Note: the PDK is modified. The flow below ran on IHP SG13G2 with a modified .lib file, in which the cells' delays, pin capacitances and power were randomly rescaled. The results are therefore not those of the original IHP SG13G2. The other PDK files (.lef, .gds, wire RC) are unchanged.

--- config.mk ---
export PLATFORM = ihp-sg13g2
export DESIGN_NAME = inst_fetcher
export DESIGN_NICKNAME = d
export VERILOG_FILES = /design/src/rtl/inst_fetcher.sv
export SDC_FILE = /design/constraint.sdc
export NUM_CORES = 1
export LEC_CHECK = 0
export BUFFER_PORTS_ARGS = -buffer_cell sg13g2_buf_2
export CAP_MARGIN = 20
export CORE_MARGIN = 25
export CORE_UTILIZATION = 35
export DETAILED_ROUTE_END_ITERATION = 8
export HOLD_SLACK_MARGIN = 0.05
export LIB_FILES = /design/modified/sg13g2_stdcell_typ_1p20V_25C.lib
export MAX_ROUTING_LAYER = Metal4
export SETUP_SLACK_MARGIN = 0.1
export SYNTH_ARGS = -nofsm -noshare
export SYNTH_HDL_FRONTEND = slang
export SYNTH_SLANG_ARGS = --single-unit
--- constraint.sdc ---
create_clock -name clk_in -period 2.9 [get_ports clk_in]
set_input_delay 0 -clock clk_in [delete_from_list [all_inputs] [get_ports clk_in]]
set_output_delay 0 -clock clk_in [all_outputs]
set_load 0.01 [all_outputs]
--- src/rtl/inst_fetcher.sv ---
// inst_fetcher: single-outstanding instruction fetch FSM feeding a small instruction queue
module inst_fetcher #(
   parameter int          QUEUE_DEPTH = 4,
   parameter logic [31:0] RESET_PC    = 32'h0
) (
   input  logic        clk_in,
   input  logic        rst_in,
   input  logic        rdy_in,
   input  logic        rob_clear_up,
   input  logic [31:0] rob_new_pc,
   input  logic        dec_redirect,
   input  logic [31:0] dec_new_pc,
   output logic        should_fetch,
   output logic [31:0] pc,
   input  logic        inst_ready,
   input  logic [31:0] inst,
   input  logic        dec_ready,
   output logic        inst_valid,
   output logic [31:0] inst_out,
   output logic [31:0] inst_pc
);
   localparam int AW = $clog2(QUEUE_DEPTH);
   localparam int CW = AW + 1;
   localparam logic [CW-1:0] DEPTH_C = CW'(QUEUE_DEPTH);
   typedef enum logic [1:0] {IDLE, FETCH, DROP} state_t;
   state_t state, state_nxt;
   logic [31:0] fetch_pc, fetch_nxt, pc_nxt, target;
   logic should_fetch_nxt, redirect, push, pop;
   logic [63:0] mem [QUEUE_DEPTH];
   logic [AW-1:0] head, tail;
   logic [CW-1:0] count;
   assign redirect = rob_clear_up | dec_redirect;
   assign target = rob_clear_up ? rob_new_pc : dec_new_pc;
   assign inst_valid = count != '0;
   assign pop = inst_valid & dec_ready;
   assign inst_out = inst_valid ? mem[head][63:32] : '0;
   assign inst_pc = inst_valid ? mem[head][31:0] : '0;
   always_comb begin
      state_nxt = state;
      fetch_nxt = redirect ? target : fetch_pc;
      should_fetch_nxt = should_fetch;
      pc_nxt = pc;
      push = 1'b0;
      case (state)
         IDLE: if (!redirect && count < DEPTH_C) begin
            state_nxt = FETCH;
            should_fetch_nxt = 1'b1;
            pc_nxt = fetch_pc;
         end
         FETCH: if (inst_ready) begin
            state_nxt = IDLE;
            should_fetch_nxt = 1'b0;
            push = !redirect;
            fetch_nxt = redirect ? target : pc + 32'd4;
         end else if (redirect) begin
            state_nxt = DROP;
         end
         DROP: if (inst_ready) begin
            state_nxt = IDLE;
            should_fetch_nxt = 1'b0;
         end
         default: state_nxt = IDLE;
      endcase
   end
   always_ff @(posedge clk_in) begin
      if (rst_in) begin
         state <= IDLE;
         fetch_pc <= RESET_PC;
         should_fetch <= 1'b0;
         pc <= RESET_PC;
         head <= '0;
         tail <= '0;
         count <= '0;
      end else if (rdy_in) begin
         state <= state_nxt;
         fetch_pc <= fetch_nxt;
         should_fetch <= should_fetch_nxt;
         pc <= pc_nxt;
         // a redirect flushes the queue and overrides any concurrent push/pop
         if (redirect) begin
            head <= '0;
            tail <= '0;
            count <= '0;
         end else begin
            if (push) tail <= tail + 1'b1;
            if (pop) head <= head + 1'b1;
            count <= count + CW'(push) - CW'(pop);
         end
      end
   end
   always_ff @(posedge clk_in) begin
      if (!rst_in && rdy_in && push) mem[tail] <= {inst, pc};
   end
endmodule

--- ihp-sg13g2_excerpts/config.mk ---
# Excerpt of ihp-sg13g2/config.mk
# The design's config.mk overrides what is set with ?=.
export DONT_USE_CELLS += \
sg13g2_lgcp_1 \
sg13g2_sighold \
sg13g2_slgcp_1 \
sg13g2_dfrbp_2
export IO_PLACER_V ?= Metal2
export IO_PLACER_H ?= Metal3
export MIN_ROUTING_LAYER    ?= Metal2
export MAX_ROUTING_LAYER    ?= Metal5
--- ihp-sg13g2_excerpts/tech.lef ---
# Excerpt of ihp-sg13g2/lef/sg13g2_tech.lef
LAYER Metal2
  TYPE ROUTING ;
  DIRECTION VERTICAL ;
  PITCH 0.48 ;
  WIDTH 0.20 ;
END Metal2
LAYER Metal3
  TYPE ROUTING ;
  DIRECTION HORIZONTAL ;
  PITCH 0.42 ;
  WIDTH 0.20 ;
END Metal3
LAYER Metal4
  TYPE ROUTING ;
  DIRECTION VERTICAL ;
  PITCH 0.48 ;
  WIDTH 0.20 ;
END Metal4
LAYER Metal5
  TYPE ROUTING ;
  DIRECTION HORIZONTAL ;
  PITCH 0.42 ;
  WIDTH 0.20 ;
END Metal5
# Excerpt of ihp-sg13g2/lef/sg13g2_stdcell.lef
SITE CoreSite
  CLASS CORE ;
  SIZE 0.48 BY 3.78 ;
END CoreSite
--- ihp-sg13g2_excerpts/setRC.tcl ---
# Excerpt of ihp-sg13g2/setRC.tcl
# kohm/um and pF/um, for estimates until the routed wires are extracted.
set_layer_rc -layer Metal2 -resistance 2.53519E-03 -capacitance 1.69121E-04
set_layer_rc -layer Metal3 -resistance 1.54329E-03 -capacitance 1.82832E-04
set_layer_rc -layer Metal4 -resistance 6.31424E-04 -capacitance 1.66454E-04
set_layer_rc -layer Metal5 -resistance 6.84051E-04 -capacitance 8.57431E-05
set_wire_rc -signal -resistance 2.07259E-03 -capacitance 1.73072E-04
set_wire_rc -clock -resistance 2.48603E-03 -capacitance 1.44812E-04
--- ihp-sg13g2_excerpts/modified/cells.lib ---
/* modified .lib (not the original values) */
/* Excerpt of the modified library that the flow read. Cells: for some kinds of gate, the type with
   the most instances after synthesis (run 1). Some cells of the worst setup path after layout (run
   1) are included. Some of that path's arcs have their delay table, with only the index points near
   the path's slews and loads. Where several tables fit an arc's edges, the slowest sets its delay;
   tables that set no delay on this path are left out. Further tables are examples, with their first
   few index points only. Other cells, attributes and tables are omitted. */
/* /design/modified/sg13g2_stdcell_typ_1p20V_25C.lib (modified) */
library (sg13g2_stdcell_typ_1p20V_25C) {
  delay_model : table_lookup;
  capacitive_load_unit (1,pf);
  leakage_power_unit : "1pW";
  time_unit : "1ns";
  voltage_unit : "1V";
  input_threshold_pct_fall : 50;
  input_threshold_pct_rise : 50;
  nom_voltage : 1.2;
  output_threshold_pct_fall : 50;
  output_threshold_pct_rise : 50;
  slew_lower_threshold_pct_fall : 20;
  slew_lower_threshold_pct_rise : 20;
  slew_upper_threshold_pct_fall : 80;
  slew_upper_threshold_pct_rise : 80;
  power_lut_template (POWER_7x7ds1) {
    variable_1 : input_transition_time;
    variable_2 : total_output_net_capacitance;
  }
  lu_table_template (TIMING_DELAY_7x7ds1) {
    variable_1 : input_net_transition;
    variable_2 : total_output_net_capacitance;
  }
  power_lut_template (passive_POWER_7x1ds1) {
    variable_1 : input_transition_time;
  }
  cell (sg13g2_a21oi_1) {
    area : 9.072;
    cell_leakage_power : 62.9624;
    pin (Y) {
      direction : "output";
      function : "!((A1*A2)+B1)";
      timing () {
        related_pin : "A1";
        timing_sense : negative_unate;
        timing_type : combinational;
        cell_rise (TIMING_DELAY_7x7ds1) {
          index_1 ("0.0186, 0.0966, 0.174");
          index_2 ("0.001, 0.0234");
          values ( \
            "0.0483175, 0.184064", \
            "0.0748272, 0.217497", \
            "0.0893387, 0.245606" \
          );
        }
      }
    }
    pin (A1) {
      direction : "input";
      capacitance : 0.00244128;
    }
    pin (A2) {
      direction : "input";
      capacitance : 0.00247009;
    }
    pin (B1) {
      direction : "input";
      capacitance : 0.00233141;
    }
  }
  cell (sg13g2_and2_1) {
    area : 9.072;
    cell_leakage_power : 63.3006;
    pin (X) {
      direction : "output";
      function : "(A*B)";
      timing () {
        related_pin : "A";
        timing_sense : positive_unate;
        timing_type : combinational;
        cell_rise (TIMING_DELAY_7x7ds1) {
          index_1 ("0.0186, 0.0966");
          index_2 ("0.001, 0.0234, 0.039");
          values ( \
            "0.0497231, 0.101311, 0.134089", \
            "0.0738654, 0.126184, 0.158904" \
          );
        }
      }
      internal_power () {
        related_pin : "B";
        rise_power (POWER_7x7ds1) {
          index_1 ("0.0186, 0.0966");
          index_2 ("0.001, 0.0234, 0.039");
          values ( \
            "0.00715165, 0.00751999, 0.00752215", \
            "0.00692602, 0.00725576, 0.00734392" \
          );
        }
      }
    }
    pin (A) {
      direction : "input";
      capacitance : 0.00205947;
    }
    pin (B) {
      direction : "input";
      capacitance : 0.00205426;
    }
  }
  cell (sg13g2_buf_1) {
    area : 7.2576;
    cell_leakage_power : 54.0553;
    pin (X) {
      direction : "output";
      function : "A";
    }
    pin (A) {
      direction : "input";
      capacitance : 0.00219549;
    }
  }
  cell (sg13g2_buf_4) {
    area : 14.5152;
    pin (X) {
      direction : "output";
      function : "A";
      timing () {
        related_pin : "A";
        timing_sense : positive_unate;
        timing_type : combinational;
        cell_rise (TIMING_DELAY_7x7ds1) {
          index_1 ("0.3294, 0.6408");
          index_2 ("0.001, 0.0936, 0.156");
          values ( \
            "0.154393, 0.224637, 0.259929", \
            "0.20783, 0.285202, 0.321356" \
          );
        }
      }
    }
    pin (A) {
      direction : "input";
      capacitance : 0.00359109;
    }
  }
  cell (sg13g2_dfrbpq_1) {
    area : 48.9888;
    cell_leakage_power : 347.151;
    pin (Q) {
      direction : "output";
      function : "IQ";
      timing () {
        related_pin : "CLK";
        timing_sense : non_unate;
        timing_type : rising_edge;
        cell_rise (TIMING_DELAY_7x7ds1) {
          index_1 ("0.0186, 0.0966");
          index_2 ("0.0234, 0.039, 0.0648");
          values ( \
            "0.163951, 0.196005, 0.249189", \
            "0.192179, 0.224319, 0.277238" \
          );
        }
      }
    }
    pin (CLK) {
      direction : "input";
      capacitance : 0.00213265;
      internal_power () {
        rise_power (passive_POWER_7x1ds1) {
          index_1 ("0.0186, 0.0966");
          values ( \
            "0.00994212, 0.00959445" \
          );
        }
      }
    }
    pin (D) {
      direction : "input";
      capacitance : 0.00109311;
    }
    pin (RESET_B) {
      direction : "input";
      capacitance : 0.00391673;
    }
    ff (IQ,IQN) {
      clear : "RESET_B'";
      clocked_on : "CLK";
      next_state : "D";
    }
  }
  cell (sg13g2_inv_1) {
    area : 5.4432;
    cell_leakage_power : 43.4722;
    pin (Y) {
      direction : "output";
      function : "!(A)";
      timing () {
        related_pin : "A";
        timing_sense : negative_unate;
        timing_type : combinational;
        cell_rise (TIMING_DELAY_7x7ds1) {
          index_1 ("0.0186, 0.0966, 0.174");
          index_2 ("0.001, 0.0234");
          values ( \
            "0.0156292, 0.0645216", \
            "0.0302734, 0.096808", \
            "0.0375891, 0.122383" \
          );
        }
      }
    }
    pin (A) {
      direction : "input";
      capacitance : 0.00215059;
    }
  }
  cell (sg13g2_mux2_1) {
    area : 18.144;
    cell_leakage_power : 108.389;
    pin (X) {
      direction : "output";
      function : "(!S*A0)+(S*A1)";
      timing () {
        related_pin : "S";
        timing_sense : negative_unate;
        timing_type : combinational;
        when : "(A0 * !A1)";
        cell_fall (TIMING_DELAY_7x7ds1) {
          index_1 ("0.174, 0.3294");
          index_2 ("0.001, 0.0234, 0.039");
          values ( \
            "0.197131, 0.264336, 0.301462", \
            "0.228258, 0.295558, 0.332582" \
          );
        }
      }
      internal_power () {
        related_pin : "S";
        rise_power (POWER_7x7ds1) {
          index_1 ("0.0186, 0.0966");
          index_2 ("0.001, 0.0234");
          values ( \
            "0.0133429, 0.0139023", \
            "0.0132086, 0.0137397" \
          );
        }
      }
    }
    pin (A0) {
      direction : "input";
      capacitance : 0.00214102;
    }
    pin (A1) {
      direction : "input";
      capacitance : 0.00222115;
    }
    pin (S) {
      direction : "input";
      capacitance : 0.00388874;
    }
  }
  cell (sg13g2_nand2_1) {
    area : 7.2576;
    cell_leakage_power : 59.3093;
    pin (Y) {
      direction : "output";
      function : "!(A*B)";
      timing () {
        related_pin : "B";
        timing_sense : negative_unate;
        timing_type : combinational;
        cell_fall (TIMING_DELAY_7x7ds1) {
          index_1 ("0.0966, 0.174, 0.3294");
          index_2 ("0.001, 0.0234");
          values ( \
            "0.0471586, 0.130397", \
            "0.0584372, 0.155124", \
            "0.0729431, 0.195593" \
          );
        }
      }
    }
    pin (A) {
      direction : "input";
      capacitance : 0.00210673;
    }
    pin (B) {
      direction : "input";
      capacitance : 0.00217403;
    }
  }
  cell (sg13g2_nand3b_1) {
    area : 12.7008;
    pin (Y) {
      direction : "output";
      function : "!(!A_N*B*C)";
      timing () {
        related_pin : "B";
        timing_sense : negative_unate;
        timing_type : combinational;
        cell_fall (TIMING_DELAY_7x7ds1) {
          index_1 ("0.0186, 0.0966");
          index_2 ("0.001, 0.0234, 0.039");
          values ( \
            "0.0444229, 0.152012, 0.225739", \
            "0.064012, 0.178492, 0.252584" \
          );
        }
      }
    }
    pin (A_N) {
      direction : "input";
      capacitance : 0.00162247;
    }
    pin (B) {
      direction : "input";
      capacitance : 0.00217036;
    }
    pin (C) {
      direction : "input";
      capacitance : 0.00218258;
    }
  }
  cell (sg13g2_nor2_1) {
    area : 7.2576;
    cell_leakage_power : 49.7541;
    pin (Y) {
      direction : "output";
      function : "!(A+B)";
    }
    pin (A) {
      direction : "input";
      capacitance : 0.00203726;
    }
    pin (B) {
      direction : "input";
      capacitance : 0.00195577;
    }
  }
  cell (sg13g2_nor3_2) {
    area : 16.3296;
    pin (Y) {
      direction : "output";
      function : "!(A+B+C)";
      timing () {
        related_pin : "C";
        timing_sense : negative_unate;
        timing_type : combinational;
        cell_rise (TIMING_DELAY_7x7ds1) {
          index_1 ("0.0186, 0.0966, 0.174, 0.3294");
          index_2 ("0.001, 0.0468, 0.078");
          values ( \
            "0.0532426, 0.291555, 0.449373", \
            "0.0799565, 0.325265, 0.483907", \
            "0.0963598, 0.360465, 0.519042", \
            "0.118896, 0.428729, 0.592118" \
          );
        }
      }
    }
    pin (A) {
      direction : "input";
      capacitance : 0.00385899;
    }
    pin (B) {
      direction : "input";
      capacitance : 0.00385371;
    }
    pin (C) {
      direction : "input";
      capacitance : 0.00373314;
    }
  }
  cell (sg13g2_o21ai_1) {
    area : 9.072;
    cell_leakage_power : 59.5208;
    pin (Y) {
      direction : "output";
      function : "!((A1+A2)*B1)";
      timing () {
        related_pin : "A1";
        timing_sense : negative_unate;
        timing_type : combinational;
        cell_rise (TIMING_DELAY_7x7ds1) {
          index_1 ("0.0186, 0.0966");
          index_2 ("0.001, 0.0234");
          values ( \
            "0.0655047, 0.219154", \
            "0.0934413, 0.250911" \
          );
        }
      }
    }
    pin (A1) {
      direction : "input";
      capacitance : 0.0030344;
    }
    pin (A2) {
      direction : "input";
      capacitance : 0.00300654;
    }
    pin (B1) {
      direction : "input";
      capacitance : 0.00288867;
    }
  }
  cell (sg13g2_or2_1) {
    area : 9.072;
    cell_leakage_power : 49.4048;
    pin (X) {
      direction : "output";
      function : "(A+B)";
      timing () {
        related_pin : "A";
        timing_sense : positive_unate;
        timing_type : combinational;
        cell_rise (TIMING_DELAY_7x7ds1) {
          index_1 ("0.0186, 0.0966, 0.174");
          index_2 ("0.001, 0.0234, 0.039");
          values ( \
            "0.0479117, 0.10399, 0.140908", \
            "0.0795008, 0.136024, 0.172987", \
            "0.0998725, 0.157134, 0.194063" \
          );
        }
      }
    }
    pin (A) {
      direction : "input";
      capacitance : 0.00172812;
    }
    pin (B) {
      direction : "input";
      capacitance : 0.00160798;
    }
  }
  cell (sg13g2_tiehi) {
    area : 7.2576;
    cell_leakage_power : 41.2269;
    pin (L_HI) {
      direction : "output";
      function : "1";
    }
  }
  cell (sg13g2_xnor2_1) {
    area : 14.5152;
    cell_leakage_power : 111.017;
    pin (Y) {
      direction : "output";
      function : "!(A^B)";
      timing () {
        related_pin : "A";
        timing_sense : non_unate;
        timing_type : combinational;
        cell_rise (TIMING_DELAY_7x7ds1) {
          index_1 ("0.0186, 0.0966");
          index_2 ("0.001, 0.0234, 0.039");
          values ( \
            "0.0511323, 0.17523, 0.259766", \
            "0.0770215, 0.205468, 0.290346" \
          );
        }
      }
    }
    pin (A) {
      direction : "input";
      capacitance : 0.00500339;
    }
    pin (B) {
      direction : "input";
      capacitance : 0.0045286;
    }
  }
}
The following results are with the modified .lib, not the original.
The excerpt's cells in the synthesized netlist (run 1)
{"lib_cell": "dfrbpq_1", "count": 332, "area_um2": 16264.3}
{"lib_cell": "mux2_1", "count": 259, "area_um2": 4699.3}
{"lib_cell": "nand2_1", "count": 92, "area_um2": 667.7}
{"lib_cell": "and2_1", "count": 84, "area_um2": 762.0}
{"lib_cell": "buf_1", "count": 78, "area_um2": 566.1}
{"lib_cell": "a21oi_1", "count": 67, "area_um2": 607.8}
{"lib_cell": "o21ai_1", "count": 58, "area_um2": 526.2}
{"lib_cell": "inv_1", "count": 25, "area_um2": 136.1}
{"lib_cell": "nor2_1", "count": 21, "area_um2": 152.4}
{"lib_cell": "buf_4", "count": 15, "area_um2": 217.7}
{"lib_cell": "xnor2_1", "count": 15, "area_um2": 217.7}
{"lib_cell": "or2_1", "count": 4, "area_um2": 36.3}
{"lib_cell": "nor3_2", "count": 2, "area_um2": 32.7}
{"lib_cell": "nand3b_1", "count": 2, "area_um2": 25.4}
{"lib_cell": "tiehi", "count": 1, "area_um2": 7.3}
{"lib_cell": "types not in the excerpt (23)", "count": 244, "area_um2": 4923.6}
{"lib_cell": "total", "count": 1299, "area_um2": 29842.5}

Slew, load and delay along the final worst setup path (run 1)
Loads are pin plus wire capacitance. Wire resistance can move a delay away from a plain table lookup.
{"block": "layout_launch", "kind": "register to register", "launch_clk_at_ns": 0.2175}
{"lib_cell": "dfrbpq_1", "pins": "CLK->Q", "edges": "rise->rise", "input_wire_delay_ns": 0.0000, "in_slew_ns": 0.0190, "load_cap_pF": 0.0240, "arc_delay_ns": 0.1651, "t_out_ns": 0.3826}
{"lib_cell": "nand3b_1", "pins": "B->Y", "edges": "rise->fall", "input_wire_delay_ns": 0.0003, "in_slew_ns": 0.0764, "load_cap_pF": 0.0313, "arc_delay_ns": 0.2090, "t_out_ns": 0.5920}
{"lib_cell": "nor3_2", "pins": "C->Y", "edges": "fall->rise", "input_wire_delay_ns": 0.0004, "in_slew_ns": 0.2175, "load_cap_pF": 0.0314, "arc_delay_ns": 0.2863, "t_out_ns": 0.8787}
{"lib_cell": "nand2_1", "pins": "B->Y", "edges": "rise->fall", "input_wire_delay_ns": 0.0003, "in_slew_ns": 0.2809, "load_cap_pF": 0.0125, "arc_delay_ns": 0.1270, "t_out_ns": 1.0060}
{"lib_cell": "nor3_2", "pins": "C->Y", "edges": "fall->rise", "input_wire_delay_ns": 0.0002, "in_slew_ns": 0.0894, "load_cap_pF": 0.0739, "arc_delay_ns": 0.4588, "t_out_ns": 1.4649}
{"lib_cell": "buf_4", "pins": "A->X", "edges": "rise->rise", "input_wire_delay_ns": 0.0014, "in_slew_ns": 0.5529, "load_cap_pF": 0.0376, "arc_delay_ns": 0.2224, "t_out_ns": 1.6887}
{"lib_cell": "buf_1", "pins": "A->X", "edges": "rise->rise", "input_wire_delay_ns": 0.0004, "in_slew_ns": 0.0591, "load_cap_pF": 0.0519, "arc_delay_ns": 0.1756, "t_out_ns": 1.8647}
{"lib_cell": "mux2_1", "pins": "S->X", "edges": "rise->fall", "input_wire_delay_ns": 0.0013, "in_slew_ns": 0.1791, "load_cap_pF": 0.0045, "arc_delay_ns": 0.2086, "t_out_ns": 2.0746}
{"block": "layout_capture", "arrival_ns": 2.0747, "t_required_ns": 3.0280, "path_slack_ns": 0.9533}

The following results are with the modified .lib, not the original.
==> impl_metrics.env, run 1 <==
export IMPL_seqPwrFrac=0.538
export IMPL_die_x_um=342
export IMPL_hpwl_um=49500
export IMPL_clkTransAtPathRegs_ns=0.02
export IMPL_stdcell_area_mm2=0.0373
export IMPL_routed_wl_um=64200
export IMPL_grt_overflow=0
export IMPL_die_y_um=342
export IMPL_placed_cell_area_mm2=0.0335
export IMPL_core_rowCount=76
export IMPL_ys_types=38
export IMPL_tritoncts="built"
export IMPL_arrival_ns=2.07
export IMPL_crit_slowest_cell="nor3_2"
export IMPL_avgSynthCellArea_um2=23.0
export IMPL_hp_class="primary input to flip-flop"
export IMPL_synthTopCellsByArea="dfrbpq_1 (55%), mux2_1 (16%), mux4_1 (8.2%)"
export IMPL_viasPerCell=5.78
export IMPL_cts_resized=0
export IMPL_final_max_slew_violation_count=0
export IMPL_grt_start_max_net_pins=9
export IMPL_setup_violations=0
export IMPL_leakagePower_nw=2160
export IMPL_cts_sinks=332
export IMPL_slew_headroom=0.779
export IMPL_clk_path_buf_depth=3
export IMPL_ys_warn_count=1
export IMPL_rsz0062_at_grt="false"
export IMPL_dieArea_mm2=0.117
export IMPL_drive_gt1_frac=0.138
export IMPL_insertedDiodeCount=0
export IMPL_status="finished, final reports clean"
export IMPL_drt_iter0_markers=472
export IMPL_core_mm2=0.0837
export IMPL_nNetsFinal=2067
export IMPL_hold_start="rob_new_pc[27]"
export IMPL_path_max_fanout=8
export IMPL_start_util=0.357
export IMPL_drt_pass1_iterations=4
export IMPL_root_buffer="buf_16"
export IMPL_critPathCaptureType="flip-flop"
export IMPL_comb_power_share=0.037
export IMPL_vias=11400
export IMPL_yosysTopAreaCell="dfrbpq_1"
export IMPL_crit_path_cell_trace="nand3b_1 -> nor3_2 -> nand2_1 -> nor3_2 -> buf_4 -> buf_1 -> mux2_1"
export IMPL_final_hold_viol_count=0
export IMPL_fanout_violations=0
export IMPL_max_cap_violations=0
export IMPL_cp_required_ns=3.03
export IMPL_startpoint="state[0]$_SDFFE_PP0P_"
export IMPL_synthesis_area_mm2=0.0298
export IMPL_nFillCells=4779
export IMPL_start_kind="flip-flop"
export IMPL_ir_drop_uv=6920
export IMPL_crit_path_frequent_cell="nor3_2"
export IMPL_fin_crit_sh=0.671
export IMPL_crit_type="flip-flop to flip-flop"
export IMPL_synth_seq_cells=332
export IMPL_route_detailed_drc=0
export IMPL_postCtsSetupRepairBufs=0
export IMPL_cpPeakStageDelay_ns=0.46
export IMPL_setup_tns_ns=0
export IMPL_worst_pin_slew_ns=0.553
export IMPL_antenna_found_initial=0
export IMPL_fin_crit_ns=1.95
export IMPL_htreeDepth=3
export IMPL_num_tap_cells=0
export IMPL_syn_inst=1299
export IMPL_synth_top_area_frac=0.545
export IMPL_p_int_mw=9.09
export IMPL_io_pins=201
export IMPL_powerDensity_mw_per_mm2=284
export IMPL_seqCellArea_mm2=0.0163
export IMPL_grt_pass1_wl_um=95900
export IMPL_areaGrowthSynthToFinish_pct=25.0
export IMPL_io_buffers=200
export IMPL_fin_worst_skew_ns=0.00568
export IMPL_swShare=0.141
export IMPL_rr_startpoint="state[0]$_SDFFE_PP0P_"
export IMPL_clockPowerShare=0.426
export IMPL_multiInputGateArea_mm2=0.0118
export IMPL_max_freq_mhz=514
export IMPL_power_switching_mw=1.49
export IMPL_seq_area_frac_synth=0.545
export IMPL_clock_latency_ns=0.22
export IMPL_ant_nets=0
export IMPL_gp_congestion=0.670
export IMPL_grt_pass1_vias=12500
export IMPL_track_usage=0.0977
export IMPL_wl_per_cell_um=32.6
export IMPL_cts_buffers=51
-- path summary, 6_finish.rpt --
| path | cells past startpoint | end | slack (ns) |
|---|---|---|---|
| max | 7 | mem[0][33]$_DFFE_PP_ | 0.95 |
| min | 4 | fetch_pc[27]$_SDFFE_PP0P_ | 0.09 |
| max reg2reg | 7 | mem[0][33]$_DFFE_PP_ | 0.95 |
| min reg2reg | 2 | fetch_pc[9]$_SDFFE_PP0P_ | 0.21 |
-- flip-flops by register name, summed over array words and instances, names as in the netlist, named ones only --
signal	flops
state	2
pc	32
mem	256
head	2
should_fetch	1
count	3
fetch_pc	32
tail	2
-- logic make-up after synthesis --
| group | after synthesis | synth area share |
|---|---|---|
| flip-flops | 332 | 0.545 |
| AO/OA/AOI/OAI | 174 | 0.0589 |
| other | 1 | 0.000243 |
| buffers and inverters | 160 | 0.0596 |
| XOR/XNOR | 22 | 0.0107 |
| multiplexers | 326 | 0.241 |
| AND/OR/NAND/NOR | 284 | 0.0843 |
-- worst max-delay path, delay by kind of cell (launching register included) --
| family | cells | cell delay [ns] |
|---|---|---|
| AND/OR/NAND/NOR | 4 | 1.09 |
| buffers and inverters | 2 | 0.40 |
| multiplexers | 1 | 0.21 |
| flip-flops | 1 | 0.17 |
-- layer usage --
metal   wire [um]  vias up  GRT usage
Metal5          0        -          -
Metal4       1570        0    0.00170
Metal3      30400      183      0.121
Metal2      32200     5238      0.165
Metal1          -     5969          -
-- cell usage in the layout, fill, tap and decap left out, types with 8 or more instances in the layout --
cell type	synthesis	layout
inv_1	25	25
mux4_1	64	64
nor4_1	8	8
mux2_1	259	259
nor2_1	21	21
o21ai_1	58	58
a21o_1	10	10
and2_1	84	84
buf_1	78	135
buf_2	15	203
tiehi	1	332
a21oi_1	67	67
dlygate4sd3_1	0	76
buf_16	4	57
nand2_1	92	92
a221oi_1	20	20
xnor2_1	15	15
a22oi_1	19	19
dfrbpq_1	332	332
nand3_1	14	14
nor3_1	14	14
nand4_1	14	14
-- power by group through the flow --
stage	clock [mW]	combinational [mW]	sequential (mW)
after floorplan	0	0.195	5.71
after global placement	0	0.299	5.72
after detailed placement	0	0.303	5.72
after CTS	4.54	0.383	5.69
after global routing	4.72	0.430	5.69
final	4.50	0.391	5.69
-- Yosys cell counts, drive strengths merged --
master and n:
or3 2, nor4 9, a221oi 20, nor3 16
mux4 64, or2 5, xor2 7, nand2b 6
a21oi 67, nand3 14, and3 3, nand4 14
nand2 92, nand3b 2, buf 135, or4 4
inv 25, and4 5, dfrbpq 332, nor2b 7
nor2 21, mux2 262, and2 84, tiehi 1
xnor2 15, a21o 10, o21ai 58, a22oi 19
-- layout make-up --
class | instances | area share
Timing Repair Buffer | 416 | 0.110
Clock inverter | 1 | 0.000292
Tie cell | 332 | 0.0646
Clock buffer | 57 | 0.0693
Inverter | 25 | 0.00365
Multi-Input combinational cell | 806 | 0.316
Sequential cell | 332 | 0.436
-- timing repair --
action / CTS / global route
endpoints found under the setup margin: 0 / 0
endpoints found under the hold margin: 163 / 0
hold buffers: 76 / 0
-- stage by stage --
stage / util / power [mW] / hold WS, ns / cells / setup slack, ns
after floorplan: - / 5.91 / 0.113 / 1630 / 1.83
after global placement: 0.400 / 6.02 / 0.143 / 1835 / 1.03
after detailed placement: 0.400 / 6.03 / 0.143 / 1835 / 0.939
after CTS: 0.446 / 10.6 / 0.0517 / 1969 / 0.922
after global routing: 0.446 / 10.8 / 0.0637 / 1969 / 0.754
final: 0.446 / 10.6 / 0.0914 / 1969 / 0.953
No activity file was read; power rests on OpenSTA's default activity.
==> run 2: changes to the inputs <==
ABC_AREA = 1   (was not set)
clock period = 1.9 ns   (was 2.9 ns; I/O delays follow)
The following results are with the modified .lib, not the original.
==> impl_metrics.env, run 2 <==
export IMPL_cts_buffers=51
export IMPL_drt_iter0_markers=685
export IMPL_synth_commonest_cells="nand2_1 (574), o21ai_1 (486), dfrbpq_1 (332)"
export IMPL_synth_top_flop_cell="dfrbpq_1"
export IMPL_synth_xor_area_share=0.000460
export IMPL_die_y_um=350
export IMPL_ant_nets=0
export IMPL_grt_pass1_wl_um=108000
export IMPL_layout_common_cells="nand2_1 (573), o21ai_1 (486), tiehi (332), dfrbpq_1 (329), inv_1 (320)"
export IMPL_crit_type="flip-flop to flip-flop"
export IMPL_cts_sinks=332
export IMPL_clk_path_buf_depth=3
export IMPL_cp_required_ns=2.04
export IMPL_io_buffers=200
export IMPL_post_place_ws_ns=-0.0525
export IMPL_path_max_fanout=3
export IMPL_arrival_ns=2.00
export IMPL_nNetsFinal=3099
export IMPL_status="finished, final reports clean"
export IMPL_post_synth_top_count_cell="nand2_1"
export IMPL_grt_pass1_vias=16700
export IMPL_yosysTopAreaCell="dfrbpq_1"
export IMPL_place_inst=2828
export IMPL_muxShareOfSynthArea=0
export IMPL_busiest_layer="Metal2"
export IMPL_antenna_found_initial=0
export IMPL_core_mm2=0.0894
export IMPL_grt_overflow=0
export IMPL_drt_pass1_iterations=5
export IMPL_top_register="mem"
export IMPL_areaGrowthSynthToFinish_pct=26.8
export IMPL_drive_gt1_frac=0.102
export IMPL_insertedDiodeCount=0
export IMPL_max_cap_violations=0
export IMPL_final_hold_viol_count=0
export IMPL_track_usage=0.101
export IMPL_synth_compound_area_frac=0.155
export IMPL_setup_violations=0
export IMPL_slew_headroom=0.869
export IMPL_seq_area_frac_synth=0.515
export IMPL_core_rowCount=79
export IMPL_critPathCaptureType="flip-flop"
export IMPL_fin_crit_sh=0.981
export IMPL_hpwl_um=54100
export IMPL_fanout_violations=0
export IMPL_start_util=0.353
export IMPL_metal4_usage=0.000173
export IMPL_synthTopCellsByArea="dfrbpq_1 (51%), o21ai_1 (14%), nand2_1 (13%)"
export IMPL_root_buffer="buf_16"
export IMPL_vias=15700
export IMPL_ir_drop_uv=10500
export IMPL_wl_per_cell_um=23.1
export IMPL_ys_types=24
export IMPL_synth_comb_area_leader="simple AND/OR/NAND/NOR gates"
export IMPL_clkTransAtPathRegs_ns=0.02
export IMPL_metal3_usage=0.126
export IMPL_syn_inst=2257
export IMPL_synth_top_area_frac=0.515
export IMPL_viasPerCell=5.24
export IMPL_crit_path_frequent_cell="inv_4"
export IMPL_fin_crit_ns=1.86
export IMPL_io_pins=201
export IMPL_ys_warn_count=1
export IMPL_reg_largest_list="mem x256, fetch_pc x32, pc x32"
export IMPL_largest_register_ffs=256
export IMPL_clock_latency_ns=0.23
export IMPL_synth_simple_gate_area_frac=0.218
export IMPL_crit_slowest_cell="dfrbpq_2"
export IMPL_grt_start_max_net_pins=9
export IMPL_max_freq_mhz=537
export IMPL_layout_commonest_cell="nand2_1"
export IMPL_worst_pin_slew_ns=0.327
export IMPL_dieArea_mm2=0.123
export IMPL_powerDensity_mw_per_mm2=429
export IMPL_metal2_usage=0.171
export IMPL_routed_wl_um=69300
export IMPL_num_tap_cells=0
export IMPL_avgSynthCellArea_um2=14.0
export IMPL_leakagePower_nw=2270
export IMPL_start_kind="flip-flop"
export IMPL_fin_worst_skew_ns=0.00638
export IMPL_hp_class="primary input to flip-flop"
export IMPL_synthesis_area_mm2=0.0316
export IMPL_final_max_slew_violation_count=0
export IMPL_synth_seq_cells=332
export IMPL_die_x_um=350
export IMPL_setup_ws_ns=0.0367
export IMPL_route_detailed_drc=0
export IMPL_gp_congestion=0.687
export IMPL_rsz0062_at_grt="true"
export IMPL_htreeDepth=3
export IMPL_tritoncts="built"
export IMPL_instances_no_fill=3001
export IMPL_cpPeakStageDelay_ns=0.13
-- run 2: worst paths after layout --
path / end / slack, ns / from / depth (start not counted)
max: fetch_pc[30]$_SDFFE_PP0P_ / 0.04 / pc[2]$_SDFFE_PP0P_ / 28
min: fetch_pc[11]$_SDFFE_PP0P_ / 0.09 / rob_new_pc[11] / 7
max reg2reg: fetch_pc[30]$_SDFFE_PP0P_ / 0.04 / pc[2]$_SDFFE_PP0P_ / 28
min reg2reg: mem[1][1]$_DFFE_PP_ / 0.21 / mem[1][1]$_DFFE_PP_ / 2
-- run 2: cell families (layout without fill, tap and decap cells) --
kind of cell           after synthesis  after routing
XOR/XNOR                             1              1
buffers and inverters              523            936
flip-flops                         332            332
other                                1            332
AO/OA/AOI/OAI                      525            525
AND/OR/NAND/NOR                    875            875
-- run 2: cell type report --
type                       count  area [um2]
tie                          332        2410
inverter                     341        1940
timing repair buffer         537        5060
clock buffer                  57        2590
clock inverter                 1        10.9
fill                        5506       49400
sequential                   332       16300
multi-input combinational   1401       11800
-- run 2: metrics by stage --
stage,setup TNS (ns),util,hold WS [ns],cell area (um2),total power [mW]
3_3_place_gp,0,0.401,0.135,35800,10.1
3_5_place_dp,-0.139,0.401,0.139,35800,10.2
4_1_cts,0,0.447,0.0526,40000,17.2
5_1_grt,-0.537,0.448,0.0764,40100,17.7
2_1_floorplan,0,-,0.117,34000,9.76
6_report,0,0.448,0.0930,40100,17.2
-- run 2: metal layers --
layer / share of wire / routed length [um]
Metal5: 0 / 0
Metal4: 0.011 / 749
Metal2: 0.52 / 36000
Metal3: 0.47 / 32600
-- run 2: worst max-delay path, delay by kind of cell, from the launching register on --
family	cells	cell delay, ns
buffers and inverters	13	0.57
AND/OR/NAND/NOR	15	1.09
flip-flops	1	0.13
-- run 2: report_power, final --
group	switching (mW)	internal, mW
logic	0.650	0.630
clock network	2.01	4.89
registers	0.108	8.87
-- run 2: timing repair --
item / CTS / global route
setup buffers: 24 / 7
endpoints found under the hold margin: 162 / 0
setup endpoints to repair: 5 / 8
gates resized for setup: 3 / 0
hold buffers: 84 / 0
pin swaps: 2 / 3
==> run 3: changes to the inputs <==
clock period = 1.7 ns   (was 1.9 ns; I/O delays follow)
The following results are with the modified .lib, not the original.
==> impl_metrics.env, run 3 (same netlist as run 2, synthesis figures left out) <==
export IMPL_areaGrowthSynthToFinish_pct=29.4
export IMPL_placed_cell_area_mm2=0.0362
export IMPL_powerDensity_mw_per_mm2=469
export IMPL_cp_required_ns=1.84
export IMPL_io_buffers=200
export IMPL_gp_congestion=0.686
export IMPL_arrival_ns=2.18
export IMPL_largest_register_ffs=256
export IMPL_die_x_um=350
export IMPL_layout_common_cells="nand2_1 (564), o21ai_1 (486), tiehi (332), dfrbpq_1 (330), inv_1 (320)"
export IMPL_nNetsFinal=3167
export IMPL_startpoint="pc[3]$_SDFFE_PP0P_"
export IMPL_routed_wl_um=70700
export IMPL_wl_per_cell_um=23.0
export IMPL_cts_buffers=51
export IMPL_clk_path_buf_depth=3
export IMPL_fin_crit_ns=2.04
export IMPL_dieArea_mm2=0.123
export IMPL_io_pins=201
export IMPL_ff2ff_setup_slack_ns=-0.34
export IMPL_final_hold_viol_count=0
export IMPL_clock_latency_ns=0.22
export IMPL_max_freq_mhz=489
export IMPL_root_buffer="buf_16"
export IMPL_drt_pass1_iterations=5
export IMPL_top_register="mem"
export IMPL_slew_headroom=0.916
export IMPL_reg2reg_depth=32
export IMPL_clkTransAtPathRegs_ns=0.02
export IMPL_final_max_slew_violation_count=0
export IMPL_power_switching_mw=3.09
export IMPL_swShare=0.161
export IMPL_crit_type="flip-flop to flip-flop"
export IMPL_start_kind="flip-flop"
export IMPL_viasPerCell=5.24
export IMPL_place_inst=2857
export IMPL_instances_no_fill=3069
export IMPL_layout_commonest_cell="nand2_1"
export IMPL_grt_pass1_vias=16700
export IMPL_hold_start="rob_new_pc[27]"
export IMPL_start_util=0.353
export IMPL_crit_path_frequent_cell="buf_1"
export IMPL_hp_class="primary input to flip-flop"
export IMPL_fin_crit_sh=1.20
export IMPL_drt_iter0_markers=684
export IMPL_seqPwrFrac=0.523
export IMPL_failed_checks="setup timing"
export IMPL_cpPeakStageDelay_ns=0.13
export IMPL_p_int_mw=16.1
export IMPL_core_mm2=0.0894
export IMPL_total_power_mw=19.2
export IMPL_die_y_um=350
export IMPL_ir_drop_uv=15200
export IMPL_insertedDiodeCount=0
export IMPL_comb_power_share=0.075
export IMPL_track_usage=0.103
export IMPL_utilization=0.457
export IMPL_fin_worst_skew_ns=0.00476
export IMPL_critPathCaptureType="flip-flop"
export IMPL_min_to="fetch_pc[27]$_SDFFE_PP0P_"
export IMPL_setup_violations=11
export IMPL_htreeDepth=3
export IMPL_fanout_violations=0
export IMPL_grt_overflow=0
export IMPL_r2r_end="fetch_pc[9]$_SDFFE_PP0P_"
export IMPL_antenna_found_initial=0
export IMPL_worst_pin_slew_ns=0.211
export IMPL_num_tap_cells=0
export IMPL_core_rowCount=79
export IMPL_clockPowerShare=0.402
export IMPL_rsz0062_at_grt="true"
export IMPL_route_detailed_drc=0
export IMPL_hpwl_um=53500
export IMPL_grt_pass1_wl_um=110000
export IMPL_drive_gt1_frac=0.118
export IMPL_reg_largest_list="mem x256, fetch_pc x32, pc x32"
export IMPL_crit_slowest_cell="dfrbpq_2"
export IMPL_ant_nets=0
export IMPL_vias=16100
export IMPL_path_max_fanout=2
export IMPL_max_cap_violations=0
export IMPL_cts_sinks=332
export IMPL_grt_start_max_net_pins=9
export IMPL_hold_depth=4
export IMPL_status="complete, but fails checks"
export IMPL_leakagePower_nw=2250
export IMPL_rr_startpoint="pc[3]$_SDFFE_PP0P_"
export IMPL_tritoncts="built"
export IMPL_stdcell_area_mm2=0.0409
export IMPL_setup_ws_ns=-0.343
run 3: cell types whose count changed in the layout (fill, tap and decap cells not counted):
cell           delta
dlygate4sd3_1     +1
buf_1            +19
nand2_2           +9
buf_8             +8
buf_4            +14
dfrbpq_1          +1
nand2_1           -9
buf_2            +26
dfrbpq_2          -1
run 3: stage by stage:
step	setup TNS, ns	hold slack [ns]	setup slack, ns
floorplan	-0.296	0.117	-0.102
detailed placement	-0.421	0.124	-0.130
global placement	-0.173	0.127	-0.0657
CTS	-0.630	0.0515	-0.107
finish	-1.96	0.0885	-0.343
global route	-4.05	0.0544	-0.478
run 3: area by class of cell:
class | instances | area, um2
fill | 5397 | 48600
tie | 332 | 2410
multi-input combinational | 1401 | 11800
clock buffer | 57 | 2590
timing repair buffer | 605 | 5840
inverter | 341 | 1940
clock inverter | 1 | 10.9
sequential | 332 | 16300
run 3: layer usage:
metal / track usage / up-vias / wire (um)
Metal4: 0.00369 / 0 / 2110
Metal2: 0.175 / 7165 / 36200
Metal1: - / 8644 / -
Metal5: - / - / 0
Metal3: 0.125 / 281 / 32400
run 3: power by group through the flow:
stage                     registers (mW)  logic, mW  clock network (mW)
after floorplan                     10.1      0.847                   0
after global placement              10.1       1.25                   0
after detailed placement            10.1       1.27                   0
after CTS                           10.0       1.42                7.78
after global routing                10.1       1.61                8.09
final                               10.0       1.44                7.71
run 3: repair_timing:
action,4_1_cts,5_1_grt
gates resized for setup,1,40
endpoints found under the setup margin,7,23
pin swaps,7,8
setup buffers,62,7
hold endpoints to repair,165,0
hold buffers,85,0
run 3: worst max-delay path: cells and delay by family, from the launching register on:
family        cells  cell delay [ns]
buf+inv          24             1.27
simple gates      8             0.56
flops             1             0.13
run 3: how the worst max path moves through the flow:
stage / to / slack [ns] / depth (start not counted)
floorplan: fetch_pc[30]$_SDFFE_PP0P_ / -0.10 / 34
global placement: fetch_pc[30]$_SDFFE_PP0P_ / -0.07 / 26
detailed placement: fetch_pc[30]$_SDFFE_PP0P_ / -0.13 / 26
CTS: fetch_pc[30]$_SDFFE_PP0P_ / -0.11 / 27
global route: fetch_pc[9]$_SDFFE_PP0P_ / -0.48 / 32
finish: fetch_pc[9]$_SDFFE_PP0P_ / -0.34 / 32
